==> config.mk <==
export PLATFORM = ihp-sg13g2
export DESIGN_NAME = data_array_ctrl_flat
export DESIGN_NICKNAME = d
export VERILOG_FILES = /design/src/rtl/data_array_pkg.sv /design/src/rtl/data_array_ctrl_if.sv /design/src/rtl/dac_line_buf.sv /design/src/rtl/data_array_ctrl.sv /design/src/flat_wrapper.sv
export SDC_FILE = /design/constraint.sdc
export NUM_CORES = 1
export LEC_CHECK = 0
export BUFFER_PORTS_ARGS = -buffer_cell sg13g2_buf_4
export CORE_ASPECT_RATIO = 0.5
export CORE_MARGIN = 20
export CORE_UTILIZATION = 28
export CTS_CLUSTER_DIAMETER = 60
export DETAILED_ROUTE_END_ITERATION = 12
export GPL_ROUTABILITY_DRIVEN = 0
export SLEW_MARGIN = 20
export SYNTH_ARGS = -nofsm -noshare
export SYNTH_HDL_FRONTEND = slang
export SYNTH_SLANG_ARGS = --single-unit
==> constraint.sdc <==
create_clock -name clk -period 1.19 [get_ports clk]
set_input_delay 0.0595 -clock clk [delete_from_list [all_inputs] [get_ports clk]]
set_output_delay 0.0595 -clock clk [all_outputs]
set_load 0.005 [all_outputs]
==> src/rtl/data_array_pkg.sv <==
// rtl/data_array_pkg.sv - shared types, widths and byte-mask helper for the data array controller
package data_array_pkg;
   localparam int IDX_W  = 5;
   localparam int LINE_W = 128;
   localparam int WORD_W = 32;
   localparam int BEATS  = LINE_W / WORD_W;

   typedef enum logic [1:0] {IDLE, FILL, WRLINE} dac_state_e;

   // Active-low bit enables: only the strobed bytes of word 'off' are written.
   function automatic logic [LINE_W-1:0] strb_to_bweb(input logic [1:0] off, input logic [3:0] strb);
      logic [LINE_W-1:0] mask;
      mask = '1;
      for (int b = 0; b < 4; b++) begin
         if (strb[b]) mask[int'(off)*WORD_W + b*8 +: 8] = 8'h00;
      end
      return mask;
   endfunction
endpackage

==> src/rtl/data_array_ctrl_if.sv <==
// rtl/data_array_ctrl_if.sv - core access and refill beat bus of the data array controller
interface data_array_ctrl_if;
   import data_array_pkg::*;

   logic              core_req;
   logic              core_we;
   logic [IDX_W-1:0]  core_idx;
   logic              core_way;
   logic [1:0]        core_off;
   logic [WORD_W-1:0] core_wdata;
   logic [3:0]        core_wstrb;
   logic              core_gnt;
   logic              core_rvalid;
   logic [WORD_W-1:0] core_rdata;
   logic              rf_valid;
   logic [IDX_W-1:0]  rf_idx;
   logic              rf_way;
   logic [WORD_W-1:0] rf_data;
   logic              rf_ready;
   logic              rf_done;

   modport master (
      output core_req, core_we, core_idx, core_way, core_off, core_wdata, core_wstrb,
      output rf_valid, rf_idx, rf_way, rf_data,
      input  core_gnt, core_rvalid, core_rdata, rf_ready, rf_done
   );

   modport slave (
      input  core_req, core_we, core_idx, core_way, core_off, core_wdata, core_wstrb,
      input  rf_valid, rf_idx, rf_way, rf_data,
      output core_gnt, core_rvalid, core_rdata, rf_ready, rf_done
   );
endinterface

==> src/rtl/dac_line_buf.sv <==
// rtl/dac_line_buf.sv - refill beat buffer: word slots filled in order by a wrapping write pointer
module dac_line_buf
   import data_array_pkg::*;
#(
   parameter int CNT_W = $clog2(BEATS)
) (
   input  logic              clk,
   input  logic              rst,
   input  logic              wr_en,
   input  logic [WORD_W-1:0] wr_data,
   output logic [CNT_W-1:0]  count,
   output logic [LINE_W-1:0] line
);
   logic [WORD_W-1:0] words [BEATS];

   // Pointer wraps to 0 after the last beat, ready for the next line.
   always_ff @(posedge clk or posedge rst) begin
      if (rst) count <= '0;
      else if (wr_en) count <= count + 1'b1;
   end

   always_ff @(posedge clk) begin
      if (wr_en) words[count] <= wr_data;
   end

   always_comb begin
      line = '0;
      for (int i = 0; i < BEATS; i++) line[i*WORD_W +: WORD_W] = words[i];
   end
endmodule

==> src/rtl/data_array_ctrl.sv <==
// rtl/data_array_ctrl.sv - arbitrates core word accesses and refill line writes onto one SRAM port
// Optional macro DATA_ARRAY_CTRL_STATS_EN adds saturating read/write/stall counters.
module data_array_ctrl
   import data_array_pkg::*;
(
   input  logic              clk,
   input  logic              rst,
   data_array_ctrl_if.slave  bus,
   output logic [IDX_W-1:0]  sram_A,
   output logic [LINE_W-1:0] sram_DI,
   output logic              sram_WEB,
   output logic [LINE_W-1:0] sram_BWEB,
   output logic              sram_CEB,
   output logic              sram_WAY,
   input  logic [LINE_W-1:0] sram_DO
`ifdef DATA_ARRAY_CTRL_STATS_EN
   ,
   output logic [31:0]       stat_rd,
   output logic [31:0]       stat_wr,
   output logic [31:0]       stat_stall
`endif
);
   localparam int CNT_W = $clog2(BEATS);

   dac_state_e        state, next_state;
   logic [CNT_W-1:0]  beat_cnt;
   logic [LINE_W-1:0] line;
   logic [IDX_W-1:0]  fill_idx;
   logic              fill_way;
   logic              beat_acc;
   logic              conflict;
   logic [1:0]        off_q;

   assign bus.rf_ready = (state != WRLINE);
   assign beat_acc     = bus.rf_valid && bus.rf_ready;

   dac_line_buf #(.CNT_W(CNT_W)) u_buf (
      .clk     (clk),
      .rst     (rst),
      .wr_en   (beat_acc),
      .wr_data (bus.rf_data),
      .count   (beat_cnt),
      .line    (line)
   );

   always_ff @(posedge clk or posedge rst) begin
      if (rst) state <= IDLE;
      else     state <= next_state;
   end

   always_comb begin
      next_state = state;
      unique case (state)
         IDLE:    if (beat_acc) next_state = FILL;
         FILL:    if (beat_acc && beat_cnt == CNT_W'(BEATS-1)) next_state = WRLINE;
         WRLINE:  next_state = IDLE;
         default: next_state = IDLE;
      endcase
   end

   always_ff @(posedge clk or posedge rst) begin
      if (rst) begin
         fill_idx <= '0;
         fill_way <= 1'b0;
      end else if (state == IDLE && beat_acc) begin
         fill_idx <= bus.rf_idx;
         fill_way <= bus.rf_way;
      end
   end

   // The line being filled is stale in the SRAM until its write lands.
   assign conflict     = (state == FILL) && (bus.core_idx == fill_idx) && (bus.core_way == fill_way);
   assign bus.core_gnt = bus.core_req && (state != WRLINE) && !conflict;

   always_ff @(posedge clk or posedge rst) begin
      if (rst) begin
         bus.rf_done     <= 1'b0;
         bus.core_rvalid <= 1'b0;
         off_q           <= '0;
      end else begin
         bus.rf_done     <= (state == WRLINE);
         bus.core_rvalid <= bus.core_gnt && !bus.core_we;
         if (bus.core_gnt) off_q <= bus.core_off;
      end
   end

   assign bus.core_rdata = bus.core_rvalid ? sram_DO[off_q*WORD_W +: WORD_W] : '0;

   always_comb begin
      sram_CEB  = 1'b1;
      sram_WEB  = 1'b1;
      sram_BWEB = '1;
      sram_A    = '0;
      sram_DI   = '0;
      sram_WAY  = 1'b0;
      if (state == WRLINE) begin
         sram_CEB  = 1'b0;
         sram_WEB  = 1'b0;
         sram_BWEB = '0;
         sram_DI   = line;
         sram_A    = fill_idx;
         sram_WAY  = fill_way;
      end else if (bus.core_gnt) begin
         sram_CEB = 1'b0;
         sram_A   = bus.core_idx;
         sram_WAY = bus.core_way;
         if (bus.core_we) begin
            sram_WEB  = 1'b0;
            sram_DI   = {BEATS{bus.core_wdata}};
            sram_BWEB = strb_to_bweb(bus.core_off, bus.core_wstrb);
         end
      end
   end

`ifdef DATA_ARRAY_CTRL_STATS_EN
   always_ff @(posedge clk or posedge rst) begin
      if (rst) begin
         stat_rd    <= '0;
         stat_wr    <= '0;
         stat_stall <= '0;
      end else begin
         if (bus.core_gnt && !bus.core_we && stat_rd != '1) stat_rd <= stat_rd + 1'b1;
         if (bus.core_gnt && bus.core_we && stat_wr != '1) stat_wr <= stat_wr + 1'b1;
         if (bus.core_req && !bus.core_gnt && stat_stall != '1) stat_stall <= stat_stall + 1'b1;
      end
   end
`endif
endmodule

==> src/flat_wrapper.sv <==
// flat-port wrapper written by rule: the top's interface ports become plain ports
module data_array_ctrl_flat import data_array_pkg::*;
  (clk, rst, sram_A, sram_DI, sram_WEB, sram_BWEB, sram_CEB, sram_WAY, sram_DO, bus_core_req, bus_core_we, bus_core_idx, bus_core_way, bus_core_off, bus_core_wdata, bus_core_wstrb, bus_rf_valid, bus_rf_idx, bus_rf_way, bus_rf_data, bus_core_gnt, bus_core_rvalid, bus_core_rdata, bus_rf_ready, bus_rf_done);
  data_array_ctrl_if bus_i ();
  input  logic clk;
  input  logic rst;
  output logic [IDX_W-1:0] sram_A;
  output logic [LINE_W-1:0] sram_DI;
  output logic sram_WEB;
  output logic [LINE_W-1:0] sram_BWEB;
  output logic sram_CEB;
  output logic sram_WAY;
  input  logic [LINE_W-1:0] sram_DO;
  input wire logic [$bits(bus_i.core_req)-1:0] bus_core_req;
  input wire logic [$bits(bus_i.core_we)-1:0] bus_core_we;
  input wire logic [$bits(bus_i.core_idx)-1:0] bus_core_idx;
  input wire logic [$bits(bus_i.core_way)-1:0] bus_core_way;
  input wire logic [$bits(bus_i.core_off)-1:0] bus_core_off;
  input wire logic [$bits(bus_i.core_wdata)-1:0] bus_core_wdata;
  input wire logic [$bits(bus_i.core_wstrb)-1:0] bus_core_wstrb;
  input wire logic [$bits(bus_i.rf_valid)-1:0] bus_rf_valid;
  input wire logic [$bits(bus_i.rf_idx)-1:0] bus_rf_idx;
  input wire logic [$bits(bus_i.rf_way)-1:0] bus_rf_way;
  input wire logic [$bits(bus_i.rf_data)-1:0] bus_rf_data;
  output wire logic [$bits(bus_i.core_gnt)-1:0] bus_core_gnt;
  output wire logic [$bits(bus_i.core_rvalid)-1:0] bus_core_rvalid;
  output wire logic [$bits(bus_i.core_rdata)-1:0] bus_core_rdata;
  output wire logic [$bits(bus_i.rf_ready)-1:0] bus_rf_ready;
  output wire logic [$bits(bus_i.rf_done)-1:0] bus_rf_done;
  assign bus_i.core_req = bus_core_req;
  assign bus_i.core_we = bus_core_we;
  assign bus_i.core_idx = bus_core_idx;
  assign bus_i.core_way = bus_core_way;
  assign bus_i.core_off = bus_core_off;
  assign bus_i.core_wdata = bus_core_wdata;
  assign bus_i.core_wstrb = bus_core_wstrb;
  assign bus_i.rf_valid = bus_rf_valid;
  assign bus_i.rf_idx = bus_rf_idx;
  assign bus_i.rf_way = bus_rf_way;
  assign bus_i.rf_data = bus_rf_data;
  assign bus_core_gnt = bus_i.core_gnt;
  assign bus_core_rvalid = bus_i.core_rvalid;
  assign bus_core_rdata = bus_i.core_rdata;
  assign bus_rf_ready = bus_i.rf_ready;
  assign bus_rf_done = bus_i.rf_done;
  data_array_ctrl u_core (.clk(clk), .rst(rst), .bus(bus_i), .sram_A(sram_A), .sram_DI(sram_DI), .sram_WEB(sram_WEB), .sram_BWEB(sram_BWEB), .sram_CEB(sram_CEB), .sram_WAY(sram_WAY), .sram_DO(sram_DO));
endmodule
Yosys cells after proc, flatten, opt, wreduce, memory -nomap -nowiden. Memories as Yosys holds them, arrays and structs flattened. Cells that the tools add are included.

Register bits after elaboration: 14. Bits in writable memories: 128. Bits of input ports: 215. Output and inout port bits: 300. Word-level logic and storage cells: 84. Memories kept: 1.

Add/subtract/negate cells: 8. Eq/ne operators: 8. Shift-type cells: 9. Muxes and demuxes: 37. Bitwise operators: 2. Reduce and logical (&&, ||, !) cells: 12.

Memories: u_core.u_buf.words (words 4, bits a word 32, read ports 4, clocked after Yosys merged registers in 0, write ports 1, line dac_line_buf.sv:14) `logic [WORD_W-1:0] words [BEATS];`.

Operators with widths (number): 2-to-1 mux 128 bit (19); variable shift 8 x 33 -> 128 bit, first input constant (4); variable part select 8 x 33 -> 128 bit, first input constant (4); bitwise mux 128 bit (3); NOT 128 bit (1); bitwise OR 128 bit (1); variable part select 128 x 8 -> 32 bit (1); negator 32 -> 33 bit (3); negator 7 -> 33 bit (1); 2-to-1 mux 32 bit (1); adder 7 x 5 -> 8 bit, second input constant (2); 2-to-1 mux 5 bit (2); 2-to-1 mux 1 bit (9); adder 7 x 4 -> 8 bit, second input constant (1); logical AND 1 bit (8); equality test 5 bit (1); equality test 2 bit, second input constant (2); 2-to-1 mux 2 bit (2); != test 2 x 1 -> 1 bit, second input constant (2); one-hot mux 2 bit (2 select lines) (1); adder 2 x 1 -> 2 bit, second input constant (1); equality test 2 x 1 -> 1 bit, second input constant (1); logical NOT 1 bit (2); logical NOT 2 bit (1); 3 further kinds (3).

Depth between registers and ports, before layout. Gate-level depths: netlist (run 1).

Word-level depth: 23. Mapped depth: 8. Mapped depth without buffers: 5.

Hierarchy. Synthesis (run 1) repeated with hierarchy kept, for this count alone.

Cell total of the unflattened synthesis: 962. Area total of the unflattened synthesis: 15963.1 µm².

By module, submodules not included: dac_line_buf (instances 1, cells an instance 282, area each 9015.8 µm²); data_array_ctrl (instances 1, cells an instance 680, area each 6947.3 µm²).

Worst setup path before layout (run 1). Ideal clock, no wire load.

Kind: register to output. From: reg u_core.state[1]. To: out sram_BWEB[113]. Arrival time: 1.154 ns. Data required time: 1.131 ns. Setup slack: -0.023 ns. Stages on the path, launching flop included: 8. Path buffers: 3. Cell sequence: dfrbpq_1 nand2b_2 or4_1 buf_8 or2_2 buf_2 a21oi_1 buf_1.

Cells in the longest elaborated chain, start to end: 7. Elaborated cells on any way between the ends: 10. Those cells by class: 3 x eq/ne; 2 x mux; 5 x reduce/logical.

Ends and longest elaborated chain: start: declaration (line data_array_ctrl.sv:25) `dac_state_e state, next_state;`; start signal: assignment (line data_array_ctrl.sv:48) `else state <= next_state;`; equality test 2 x 1 -> 1 bit (line data_array_ctrl.sv:72) `assign conflict = (state == FILL) && (bus.core_idx == fill_idx) && (bus.core_way == fill_way);`; logical AND 1 bit (2 in a row) (line data_array_ctrl.sv:72); logical NOT 1 bit (line data_array_ctrl.sv:73) `assign bus.core_gnt = bus.core_req && (state != WRLINE) && !conflict;`; logical AND 1 bit (line data_array_ctrl.sv:73); 2-to-1 mux 128 bit (line data_array_ctrl.sv:103) `end else if (bus.core_gnt) begin`; 2-to-1 mux 128 bit * (line data_array_ctrl.sv:96) `if (state == WRLINE) begin`; end: declaration (line flat_wrapper.sv:10) `output logic [LINE_W-1:0] sram_BWEB;`.

Mark *: on every way between the ends. The rest lies on a longest branch, timed or not.

Worst setup path after layout (run 1).
From: reg u_core.fill_way. To: out sram_DI[87].

Cells in the longest elaborated chain, start to end: 6.

Ends and longest elaborated chain: start: declaration (line data_array_ctrl.sv:29) `logic fill_way;`; start signal: assignment (line data_array_ctrl.sv:67) `fill_way <= bus.rf_way;`; equality test 1 bit (line data_array_ctrl.sv:72); logical AND 1 bit (line data_array_ctrl.sv:72); logical NOT 1 bit (line data_array_ctrl.sv:73); logical AND 1 bit (line data_array_ctrl.sv:73); 2-to-1 mux 128 bit (line data_array_ctrl.sv:103); 2-to-1 mux 128 bit (line data_array_ctrl.sv:96); end: declaration (line flat_wrapper.sv:8) `output logic [LINE_W-1:0] sram_DI;`.

No other way between the ends.

==> qor.yml, run 1 <==
synth:
  synth_area_per_cell_um2: 16.66
  synth_cell_types: 31
  synthTopCellsByArea: "dfrbpq_1 (44%), mux2_1 (15%), o21ai_1 (9.5%)"
  synth.ff_latch_count: 142
  yosys.area.top_type: "dfrbpq_1"
  synth_flop_cell: "dfrbpq_1"
  yosysWarnings: 1
  synthCells: 960
  synth.top_cell.area_share: 0.4350
  synth_area_um2: 15990
  ys_seq_area_frac: 0.4350
clocking:
  cts_buffers: 49
  clock_latency_ns: 0.29
  clock-sinks: 142
  cts_root_buf: "buf_16"
  clkSlewWorstSetupHoldPaths_ns: 0.02
  ctsLongestPathBuffers: 3
  cts_tree: "built"
  htreeDepth: 5
worst_setup_path:
  path_class: "register to output port"
  rrSetupSlack_ns: -0.03
  crit_start: "u_core.fill_way"
  reg2regPathDepth: 8
  worst_r2r_endpoint: "u_core.off_q[0]"
  max_stage_delay_ns: 0.26
  critPathRequiredTime_ns: 1.13
  cp_cell_sequence: "xor2_1 -> or3_2 -> buf_8 -> buf_2 -> o21ai_1 -> o21ai_1 -> buf_4"
  worst_path_max_delay_cell: "or3_2"
  critical_path_peak_fanout: 4
  crit_path_end_kind: "output port"
  crit_top_cell: "o21ai_1"
  crit-reg2reg-launch: "u_core.fill_way"
  cp.arrival_ns: 1.51
  worstSetupEndpoint: "sram_DI[87]"
  setup.worst_path.start_class: "register"
sta:
  slew_headroom: 0.8693
  tightest_slew_ns: 0.3278
  drv_slew: 0
  layout_setup_ws_ns: -0.3781
  setup_violations: 267
  hold_viol: 0
  drv_fanout: 1
  fin_crit_sh: 1.318
  fin_skew_ns: 0.004129
  max_freq_mhz: 637.7
  fin_setup_tns_ns: -77.47
  rsz0062_at_grt: "yes"
  min_period_ns: 1.568
power_and_ir_drop:
  irDropWorstVdd_v: 0.01252
  p_int_mw: 21.68
  p_comb_frac: 0.334
  p_clk_frac: 0.290
  power_frac_seq: 0.377
  power_density_nw_per_um2: 932.2
  switchingPower_mw: 6.349
  switching_share: 0.2265
  p_leak_nw: 1924
final_layout:
  finalInstanceArea_um2: 30060
  fin_nets: 1915
  syn2layout_area_growth_pct: 88.01
  diodes: 0
  mostFrequentLayoutCells: "buf_4 (393), buf_8 (184), inv_1 (180), o21ai_1 (167), dfrbpq_1 (137)"
  stdcell_count: 1712
  drive_gt1_frac: 0.4264
  final_common_cell: "buf_4"
die:
  taps: 0
  die_h_um: 209.0
  rows: 43
  dieWidth_um: 378.0
  initial_utilization: 0.2915
  dieArea_um2: 78990
  ios: 515
  core_area_um2: 54850
global_route:
  grt_pass1_vias: 9055
  grt_max_degree: 17
  grt_pass1_wl_um: 78350
  antenna_found_initial: 0
  grt_use_total: 0.08826
  overflow: 0
routing:
  wl_metal3_um: 18970
  vias: 8871
  wl_metal2_um: 36440
  wirelength_um: 56860
  routed_via_density: 5.182
  drt_iter0_markers: 527
  wl_metal4_um: 1455
  wl_per_cell_um: 33.21
  first_pass_iters: 4
  drc: 0
  ant_nets: 0
status:
  violations: "fanout limit, setup timing"
  status: "finished, violations left"
placed_design:
  portBuffers: 514
  dpl_cell_area_um2: 24680
  dpl.cell_count: 1564
  dp_hpwl_um: 46440
job:
  maxCapViolCount: 0
min_path:
  hold_class: "input pin to async pin"
synthesized netlist by cell type, types with 3 or more instances:
master and number:
xor2_1 6, nand2b_1 4, dfrbpq_1 142, nand2_1 14, o21ai_1 167, and2_1 41, buf_1 142, buf_4 5
inv_1 167, buf_2 19, nor3_1 36, a21oi_1 19, buf_16 3, buf_8 8, mux4_1 32, mux2_1 136
final cells by class:
cell class,count,area (um^2)
Sequential cell,142,6965
Inverter,167,910.8
Timing Repair Buffer,739,12300
Clock inverter,14,76.20
Clock buffer,49,2223
Tie cell,128,929.0
Fill cell,2840,24780
Multi-Input combinational cell,473,6655
worst min-delay path by stage:
stage	endpoint	slack, ns
floorplan	u_core.bus.core_rvalid	0.12
global placement	u_core.bus.core_rvalid	0.21
detailed placement	u_core.bus.core_rvalid	0.22
CTS	u_core.fill_way	0.11
global route	u_core.fill_way	0.13
finish	u_core.fill_way	0.14
worst max-delay path, delay by kind of cell (launching register included):
family / cells / cell delay, ns
AND/OR/NAND/NOR: 1 / 0.26
flip-flops: 1 / 0.18
buffers and inverters: 3 / 0.32
XOR/XNOR: 1 / 0.14
AO/OA/AOI/OAI: 2 / 0.32
repair_timing:
action	CTS	global route
hold endpoints to repair	138	0
setup buffers	26	18
gates cloned	0	0
pin swaps	36	37
endpoints found under the setup margin	320	369
gates resized for setup	98	137
hold buffers	42	0
stage by stage:
| stage | util | power, mW | setup slack (ns) | hold slack (ns) |
|---|---|---|---|---|
| final | 0.5481 | 28.03 | -0.3781 | 0.1422 |
| after global routing | 0.5481 | 29.11 | -0.4705 | 0.1269 |
| after CTS | 0.5230 | 27.25 | -0.3651 | 0.1146 |
| after detailed placement | 0.4501 | 18.25 | -0.1809 | 0.2159 |
| after global placement | 0.4501 | 18.14 | -0.1738 | 0.2116 |
| after floorplan | - | 14.62 | -0.02304 | 0.1182 |
logic make-up after synthesis:
family / count (synthesis) / share of synthesized area
other cells: 1 / 0.0004539
buf+inv: 344 / 0.1569
flops: 142 / 0.4350
compound gates: 187 / 0.1064
simple gates: 110 / 0.06332
mux: 168 / 0.2306
xor+xnor: 8 / 0.007262
power by group through the flow:
stage / clock network (mW) / logic (mW) / registers, mW
3_3_place_gp: 0 / 7.62 / 10.5
3_5_place_dp: 0 / 7.66 / 10.6
6_report: 8.12 / 9.35 / 10.6
4_1_cts: 8.16 / 8.52 / 10.6
5_1_grt: 8.39 / 9.97 / 10.7
2_1_floorplan: 0 / 4.36 / 10.3
routing by layer:
metal / vias up / global-route usage / part of all wire
Metal1: 4577 / - / -
Metal2: 4137 / 0.2569 / 0.64
Metal3: 157 / 0.1102 / 0.33
Metal4: 0 / 0.001379 / 0.026
Metal5: - / 0 / 0
state kept, by name (all words and copies together), names as in the netlist:
name                    flops
u_core.u_buf.count          2
u_core.fill_idx             5
u_core.u_buf.words        128
u_core.bus.rf_done          1
u_core.fill_way             1
u_core.bus.core_rvalid      1
u_core.off_q                2
u_core.state                2
Power figures use the tool's default switching activity.
==> run 2: changes to the inputs <==
--- a/config.mk
+++ b/config.mk
@@ -8,10 +8,11 @@
 export BUFFER_PORTS_ARGS = -buffer_cell sg13g2_buf_4
 export CORE_ASPECT_RATIO = 0.5
 export CORE_MARGIN = 20
-export CORE_UTILIZATION = 28
+export CORE_UTILIZATION = 43
 export CTS_CLUSTER_DIAMETER = 60
 export DETAILED_ROUTE_END_ITERATION = 12
 export GPL_ROUTABILITY_DRIVEN = 0
+export PLACE_DENSITY = 0.78
 export SLEW_MARGIN = 20
 export SYNTH_ARGS = -nofsm -noshare
 export SYNTH_HDL_FRONTEND = slang
==> run 2 against run 1 <==
Compared with the run above:
- the run still ends with fanout limit, setup timing unresolved
- sequential share of layout area is 0.47 points higher
- total power is 4.9% lower
- final area is 2.0% lower
- critical path depth is 1 higher
- sequential cell count stayed put
- combinational power is 6.2% higher
- fmax is 13% lower
- non-clock buffer count is 24 higher
- clock power is 27% lower
- via count is 27% higher
- critical path type unchanged
==> qor.yml, run 2 (synthesis gave the netlist of run 1 again) <==
sta:
  min_period_ns: 1.800  # +0.2322 ns
  rsz0062_at_grt: "yes"
  drv_slew: 0  # unchanged
  hold_viol: 0  # unchanged
  drv_fanout: 1  # unchanged
  max_freq_mhz: 555.5  # -13%
  setup_violations: 426  # +60%
  tightest_slew_ns: 0.3391  # +0.01126 ns
  slew_headroom: 0.8648  # -0.004493
  fin_crit_sh: 1.513  # +0.1951
  fin_skew_ns: 0.008581  # +0.004453 ns
  layout_setup_ws_ns: -0.6103  # -0.2322 ns
final_layout:
  largest_registers: "u_core.u_buf.words (128), u_core.fill_idx (5)"
  regMostFlops: "u_core.u_buf.words"
  mostFrequentLayoutCells: "buf_4 (399), buf_8 (215), inv_1 (181), o21ai_1 (167), dfrbpq_1 (137)"
  fill_cells: 997  # -65%
  stdcell_count: 1736  # +1.4%
  syn2layout_area_growth_pct: 84.28
  fin_nets: 1939  # +1.3%
  final_common_cell: "buf_4"
  diodes: 0  # unchanged
  final_core_util: 0.8184  # +0.2703
  drive_gt1_frac: 0.4228  # -0.003591
  largest_reg_flops: 128  # unchanged
power_and_ir_drop:
  p_int_mw: 19.62  # -9.5%
  p_leak_nw: 845.1  # -56%
  p_clk_frac: 0.223  # -0.067
  switchingPower_mw: 7.048  # +11%
  switching_share: 0.2643  # +0.03777
  irDropWorstVdd_v: 0.01488  # +19%
  power_density_nw_per_um2: 904.9  # -2.9%
  p_comb_frac: 0.373  # +0.039
  power_frac_seq: 0.405  # +0.028
die:
  taps: 0  # unchanged
  ios: 515  # unchanged
  dieArea_um2: 55150  # -30%
  core_area_um2: 36010  # -34%
  die_h_um: 176.4  # -16%
  dieWidth_um: 312.7  # -17%
  rows: 35  # -19%
  initial_utilization: 0.4441  # +0.1526
global_route:
  grt_max_degree: 17  # unchanged
  antenna_found_initial: 0  # unchanged
  overflow: 0  # unchanged
  grt_pass1_vias: 10020  # +11%
  grt_pass1_wl_um: 91860  # +17%
  grt_use_total: 0.1494  # +0.06113
placed_design:
  dp_hpwl_um: 48450  # +4.3%
  dpl.cell_count: 1573  # +0.58%
  portBuffers: 514  # unchanged
routing:
  wl_metal2_um: 39590  # +8.7%
  ant_nets: 0  # unchanged
  wl_per_cell_um: 43.27  # +30%
  drt_iter0_markers: 1198  # +130%
  wl_metal4_um: 7846  # +440%
  wl_metal3_um: 27570  # +45%
  vias: 11230  # +27%
  routed_via_density: 6.468  # +25%
  drc: 0  # unchanged
  first_pass_iters: 5  # +1
  wirelength_um: 75110  # +32%
status:
  status: "finished, violations left"
  violations: "fanout limit, setup timing"
worst_setup_path:
  path_class: "register to output port"
  crit_start: "u_core.fill_idx[1]"
  cp_cell_sequence: "xor2_1 -> or4_1 -> buf_4 -> buf_4 -> o21ai_1 -> buf_2 -> o21ai_1 -> buf_4"
  max_stage_delay_ns: 0.30  # +0.04 ns
  cp.arrival_ns: 1.74  # +0.23 ns
  critical_path_peak_fanout: 8  # +4
  worst_path_max_delay_cell: "or4_1"
  worst_r2r_endpoint: "u_core.u_buf.words[1][25]"
  reg2regPathDepth: 11  # +3
  crit_top_cell: "buf_4"
  crit_path_end_kind: "output port"
  setup.worst_path.start_class: "register"
  crit-reg2reg-launch: "u_core.state[1]"
  rrSetupSlack_ns: -0.19  # -0.16 ns
  critPathRequiredTime_ns: 1.13  # about the same
clocking:
  cts_tree: "built"
  clkSlewWorstSetupHoldPaths_ns: 0.03  # about the same
  clock_latency_ns: 0.37  # +0.08 ns
  ctsLongestPathBuffers: 3  # unchanged
  cts_buffers: 49  # unchanged
  cts_root_buf: "buf_8"
  clock-sinks: 142  # unchanged
  htreeDepth: 5  # unchanged
min_path:
  hold_class: "input pin to async pin"
job:
  maxCapViolCount: 0  # unchanged
[run 2: changes by cell type in the layout (fill, tap and decap cells not counted), moves of 2 or more]
cell | before | now
buf_1 | 53 | 73
buf_16 | 65 | 30
buf_2 | 51 | 53
buf_4 | 393 | 399
buf_8 | 184 | 215
nor3_1 | 34 | 32
nor3_2 | 4 | 6
[run 2: worst max-delay path by stage]
stage | end | slack [ns] | cells after the start
CTS | sram_DI[35] | -0.49 | 8
global route | sram_DI[112] | -0.70 | 8
finish | sram_DI[112] | -0.61 | 8
global placement | sram_DI[42] | -0.13 | 7
detailed placement | sram_DI[106] | -0.13 | 7
floorplan | sram_BWEB[113] | -0.02 | 7
[run 2: repair_timing]
action / in CTS / in global routing
hold buffers: 42 / 0
pin swaps: 54 / 32
resized for setup: 167 / 106
setup endpoints to repair: 348 / 429
hold endpoints to repair: 138 / 0
setup buffers: 44 / 24
[run 2: power by group through the flow]
stage	registers [mW]	logic [mW]	clock network (mW)
finish	10.8	9.93	5.94
global placement	10.5	7.32	0
CTS	10.6	8.60	5.80
detailed placement	10.6	7.47	0
global route	10.9	10.4	6.13
floorplan	10.3	4.36	0
[run 2: metrics by stage]
step / setup slack (ns) / instance area (um^2) / power (mW) / TNS (ns) / hold slack, ns
floorplan: -0.02304 / 16910 / 14.62 / -1.285 / 0.1182
global placement: -0.1310 / 24480 / 17.84 / -2.273 / 0.2150
detailed placement: -0.1327 / 24480 / 18.08 / -6.954 / 0.2230
CTS: -0.4930 / 28370 / 25.01 / -110.58 / 0.01424
global route: -0.7038 / 29470 / 27.43 / -165.66 / 0.04965
finish: -0.6103 / 29470 / 26.67 / -137.06 / 0.05678
[run 2: worst max-delay path, delay by kind of cell, from the launching register on]
| kind | cells | cell delay (ns) |
|---|---|---|
| and+or+nand+nor | 1 | 0.30 |
| DFF | 1 | 0.18 |
| AOI/OAI and AO/OA | 2 | 0.25 |
| xor gates and xnor gates | 1 | 0.12 |
| buffers and inverters | 4 | 0.51 |
[run 2: final cells by class]
| type | count | area, um^2 | area share |
|---|---|---|---|
| clock buffer | 49 | 1504 | 0.05104 |
| clock inverter | 14 | 76.20 | 0.002586 |
| sequential | 142 | 6965 | 0.2364 |
| multi-input combinational | 473 | 6668 | 0.2263 |
| timing repair buffer | 763 | 12420 | 0.4213 |
| tie | 128 | 929.0 | 0.03153 |
| inverter | 167 | 909.0 | 0.03085 |
[run 2: routing by layer]
layer	global-route usage	part of all wire
Metal2	0.4082	0.53
Metal3	0.2038	0.37
Metal4	0.01061	0.10
Metal5	0	0.0013
==> run 3: changes to the inputs <==
--- a/config.mk
+++ b/config.mk
@@ -13,6 +13,7 @@
 export DETAILED_ROUTE_END_ITERATION = 12
 export GPL_ROUTABILITY_DRIVEN = 0
 export PLACE_DENSITY = 0.78
+export REMOVE_ABC_BUFFERS = 1
 export SLEW_MARGIN = 20
 export SYNTH_ARGS = -nofsm -noshare
 export SYNTH_HDL_FRONTEND = slang
==> run 3 against run 2 <==
Compared with the run above:
- highest routed layer unchanged
- cell count barely moved
- the run still ends with fanout limit, setup timing unresolved
- clock-buffer cell count did not move
- worst setup slack improved by 0.046 ns
- global-route usage rose by 0.35 points
- critical endpoint is now sram_DI[122]
- hold slack improved by 0.027 ns
- clock skew rose by 0.0079 ns
- critical path type unchanged
- register-to-register slack got worse by 0.14 ns
- fmax rose by 2.6%
- sequential power barely moved
==> qor.yml, run 3 (synthesis gave the netlist of run 1 again) <==
global_route:
  grt_pass1_vias: 10150  # +1.3%
  grt_use_total: 0.1529  # +0.003466
  overflow: 0  # unchanged
  grt_max_degree: 17  # unchanged
  antenna_found_initial: 0  # unchanged
  grt_pass1_wl_um: 93690  # +2.0%
die:
  rows: 35  # unchanged
  dieWidth_um: 312.7  # unchanged
  dieArea_um2: 55150  # unchanged
  initial_utilization: 0.4441  # unchanged
  ios: 515  # unchanged
  taps: 0  # unchanged
  die_h_um: 176.4  # unchanged
  core_area_um2: 36010  # unchanged
sta:
  hold_viol: 0  # unchanged
  drv_fanout: 1  # unchanged
  min_period_ns: 1.755  # -0.04570 ns
  fin_setup_tns_ns: -135.03  # +2.021 ns
  max_freq_mhz: 569.9  # +2.6%
  layout_setup_ws_ns: -0.5646  # +0.04569 ns
  tightest_slew_ns: 0.2997  # -0.03939 ns
  fin_crit_sh: 1.474  # -0.03840
  timing.hold.ws_ns: 0.08360  # +0.02682 ns
  fin_skew_ns: 0.01647  # +0.007893 ns
  slew_headroom: 0.8805  # +0.01571
  rsz0062_at_grt: "yes"
  setup_violations: 421  # -1.2%
  drv_slew: 0  # unchanged
worst_setup_path:
  critical_path_peak_fanout: 7  # -1
  crit_start: "u_core.fill_idx[3]"
  setup.worst_path.start_class: "register"
  crit-reg2reg-launch: "u_core.state[0]"
  critPathRequiredTime_ns: 1.13  # about the same
  cp.arrival_ns: 1.70  # -0.04 ns
  path_class: "register to output port"
  crit_path_end_kind: "output port"
final_layout:
  stdcell_count: 1737  # +0.058%
  regMostFlops: "u_core.u_buf.words"
  drive_gt1_frac: 0.4208  # -0.001971
  largest_reg_flops: 128  # unchanged
  seq_area_um2: 6971  # about the same
  largest_registers: "u_core.u_buf.words (128), u_core.fill_idx (5)"
  syn2layout_area_growth_pct: 82.66
  final_common_cell: "buf_4"
  diodes: 0  # unchanged
  fill_cells: 1050  # +5.3%
  mostFrequentLayoutCells: "buf_4 (404), buf_8 (213), inv_1 (181), o21ai_1 (167), mux2_1 (136)"
  fin_nets: 1940  # +0.052%
  multi_input_area_um2: 6662  # about the same
  final_core_util: 0.8112  # -0.007206
routing:
  drt_iter0_markers: 1138  # -5.0%
  wl_per_cell_um: 42.49  # -1.8%
  vias: 11060  # -1.5%
  ant_nets: 0  # unchanged
  wirelength_um: 73810  # -1.7%
  drc: 0  # unchanged
  first_pass_iters: 5  # unchanged
  routed_via_density: 6.366  # -1.6%
clocking:
  clock-sinks: 142  # unchanged
  cts_buffers: 49  # unchanged
  htreeDepth: 5  # unchanged
  clock_latency_ns: 0.37  # about the same
  cts_tree: "built"
  clkSlewWorstSetupHoldPaths_ns: 0.03  # about the same
  ctsLongestPathBuffers: 3  # unchanged
  cts_root_buf: "buf_8"
power_and_ir_drop:
  irDropWorstVdd_v: 0.008529  # -43%
  p_leak_nw: 843.7  # -0.17%
  power_density_nw_per_um2: 911.7  # +0.76%
job:
  maxCapViolCount: 0  # unchanged
status:
  violations: "fanout limit, setup timing"
  status: "finished, violations left"
placed_design:
  dp_hpwl_um: 45440  # -6.2%
  portBuffers: 514  # unchanged
  dpl.cell_count: 1561  # -0.76%
min_path:
  hold_class: "input pin to async pin"
-- run 3: cell types whose count changed in the layout (fill, tap and decap cells not counted), sizes merged --
cell | previous run | this run
buf | 770 | 771
-- run 3: final timing paths --
path / endpoint / slack, ns / cells past startpoint
worst min register to register: u_core.u_buf.words[2][28] / 0.32 / 1
min in group clk: u_core.bus.core_rvalid / 0.09 / 5
worst min-delay path: u_core.state[0] / 0.08 / 2
max in group asynchronous: u_core.bus.rf_done / 0.85 / 3
worst max register to register: u_core.u_buf.words[1][0] / -0.33 / 10
worst max-delay path: sram_DI[122] / -0.56 / 7
-- run 3: where the power goes --
part | switching, mW | total (mW) | internal [mW]
clock network | 2.00 | 6.02 | 4.02
logic | 4.11 | 9.78 | 5.66
registers | 1.11 | 10.8 | 9.72
total | 7.22 | 26.6 | 19.4
-- run 3: through the flow --
| stage | worst slack, ns | instance area [um^2] | total power [mW] |
|---|---|---|---|
| 4_1_cts | -0.4185 | 28610 | 25.09 |
| 3_3_place_gp | -0.05407 | 24460 | 17.82 |
| 2_1_floorplan | -2.937 | 15310 | 14.32 |
| 3_5_place_dp | -0.09377 | 24460 | 18.03 |
| 6_report | -0.5646 | 29210 | 26.63 |
| 5_1_grt | -0.6338 | 29210 | 27.33 |
-- run 3: layout make-up --
class | instances | area share
multi-input cells | 473 | 0.2281
clock inverters | 14 | 0.002609
repair buffers | 764 | 0.4162
clock buffers | 49 | 0.05150
tie cells | 128 | 0.03181
inverters | 167 | 0.03112
flip-flops and latches | 142 | 0.2387
-- run 3: repair_timing --
action,4_1_cts,5_1_grt
pin swaps,46,44
setup buffers,49,37
endpoints found under the hold margin,139,0
setup endpoints to repair,348,438
hold buffers,42,0
gates resized for setup,186,66
-- run 3: critical path: stages, from the launching register on --
cell and delay (ns):
dfrbpq_2 0.19, xor2_1 0.12, or4_1 0.28, buf_8 0.13, buf_8 0.08, o21ai_1 0.26, o21ai_1 0.15, buf_4 0.12
-- run 3: layer usage --
metal	vias up	global-route usage	wire length (um)
Metal4	12	0.01800	8863
Metal2	5450	0.4340	39380
Metal5	-	0	54
Metal1	4642	-	-
Metal3	954	0.1903	25510
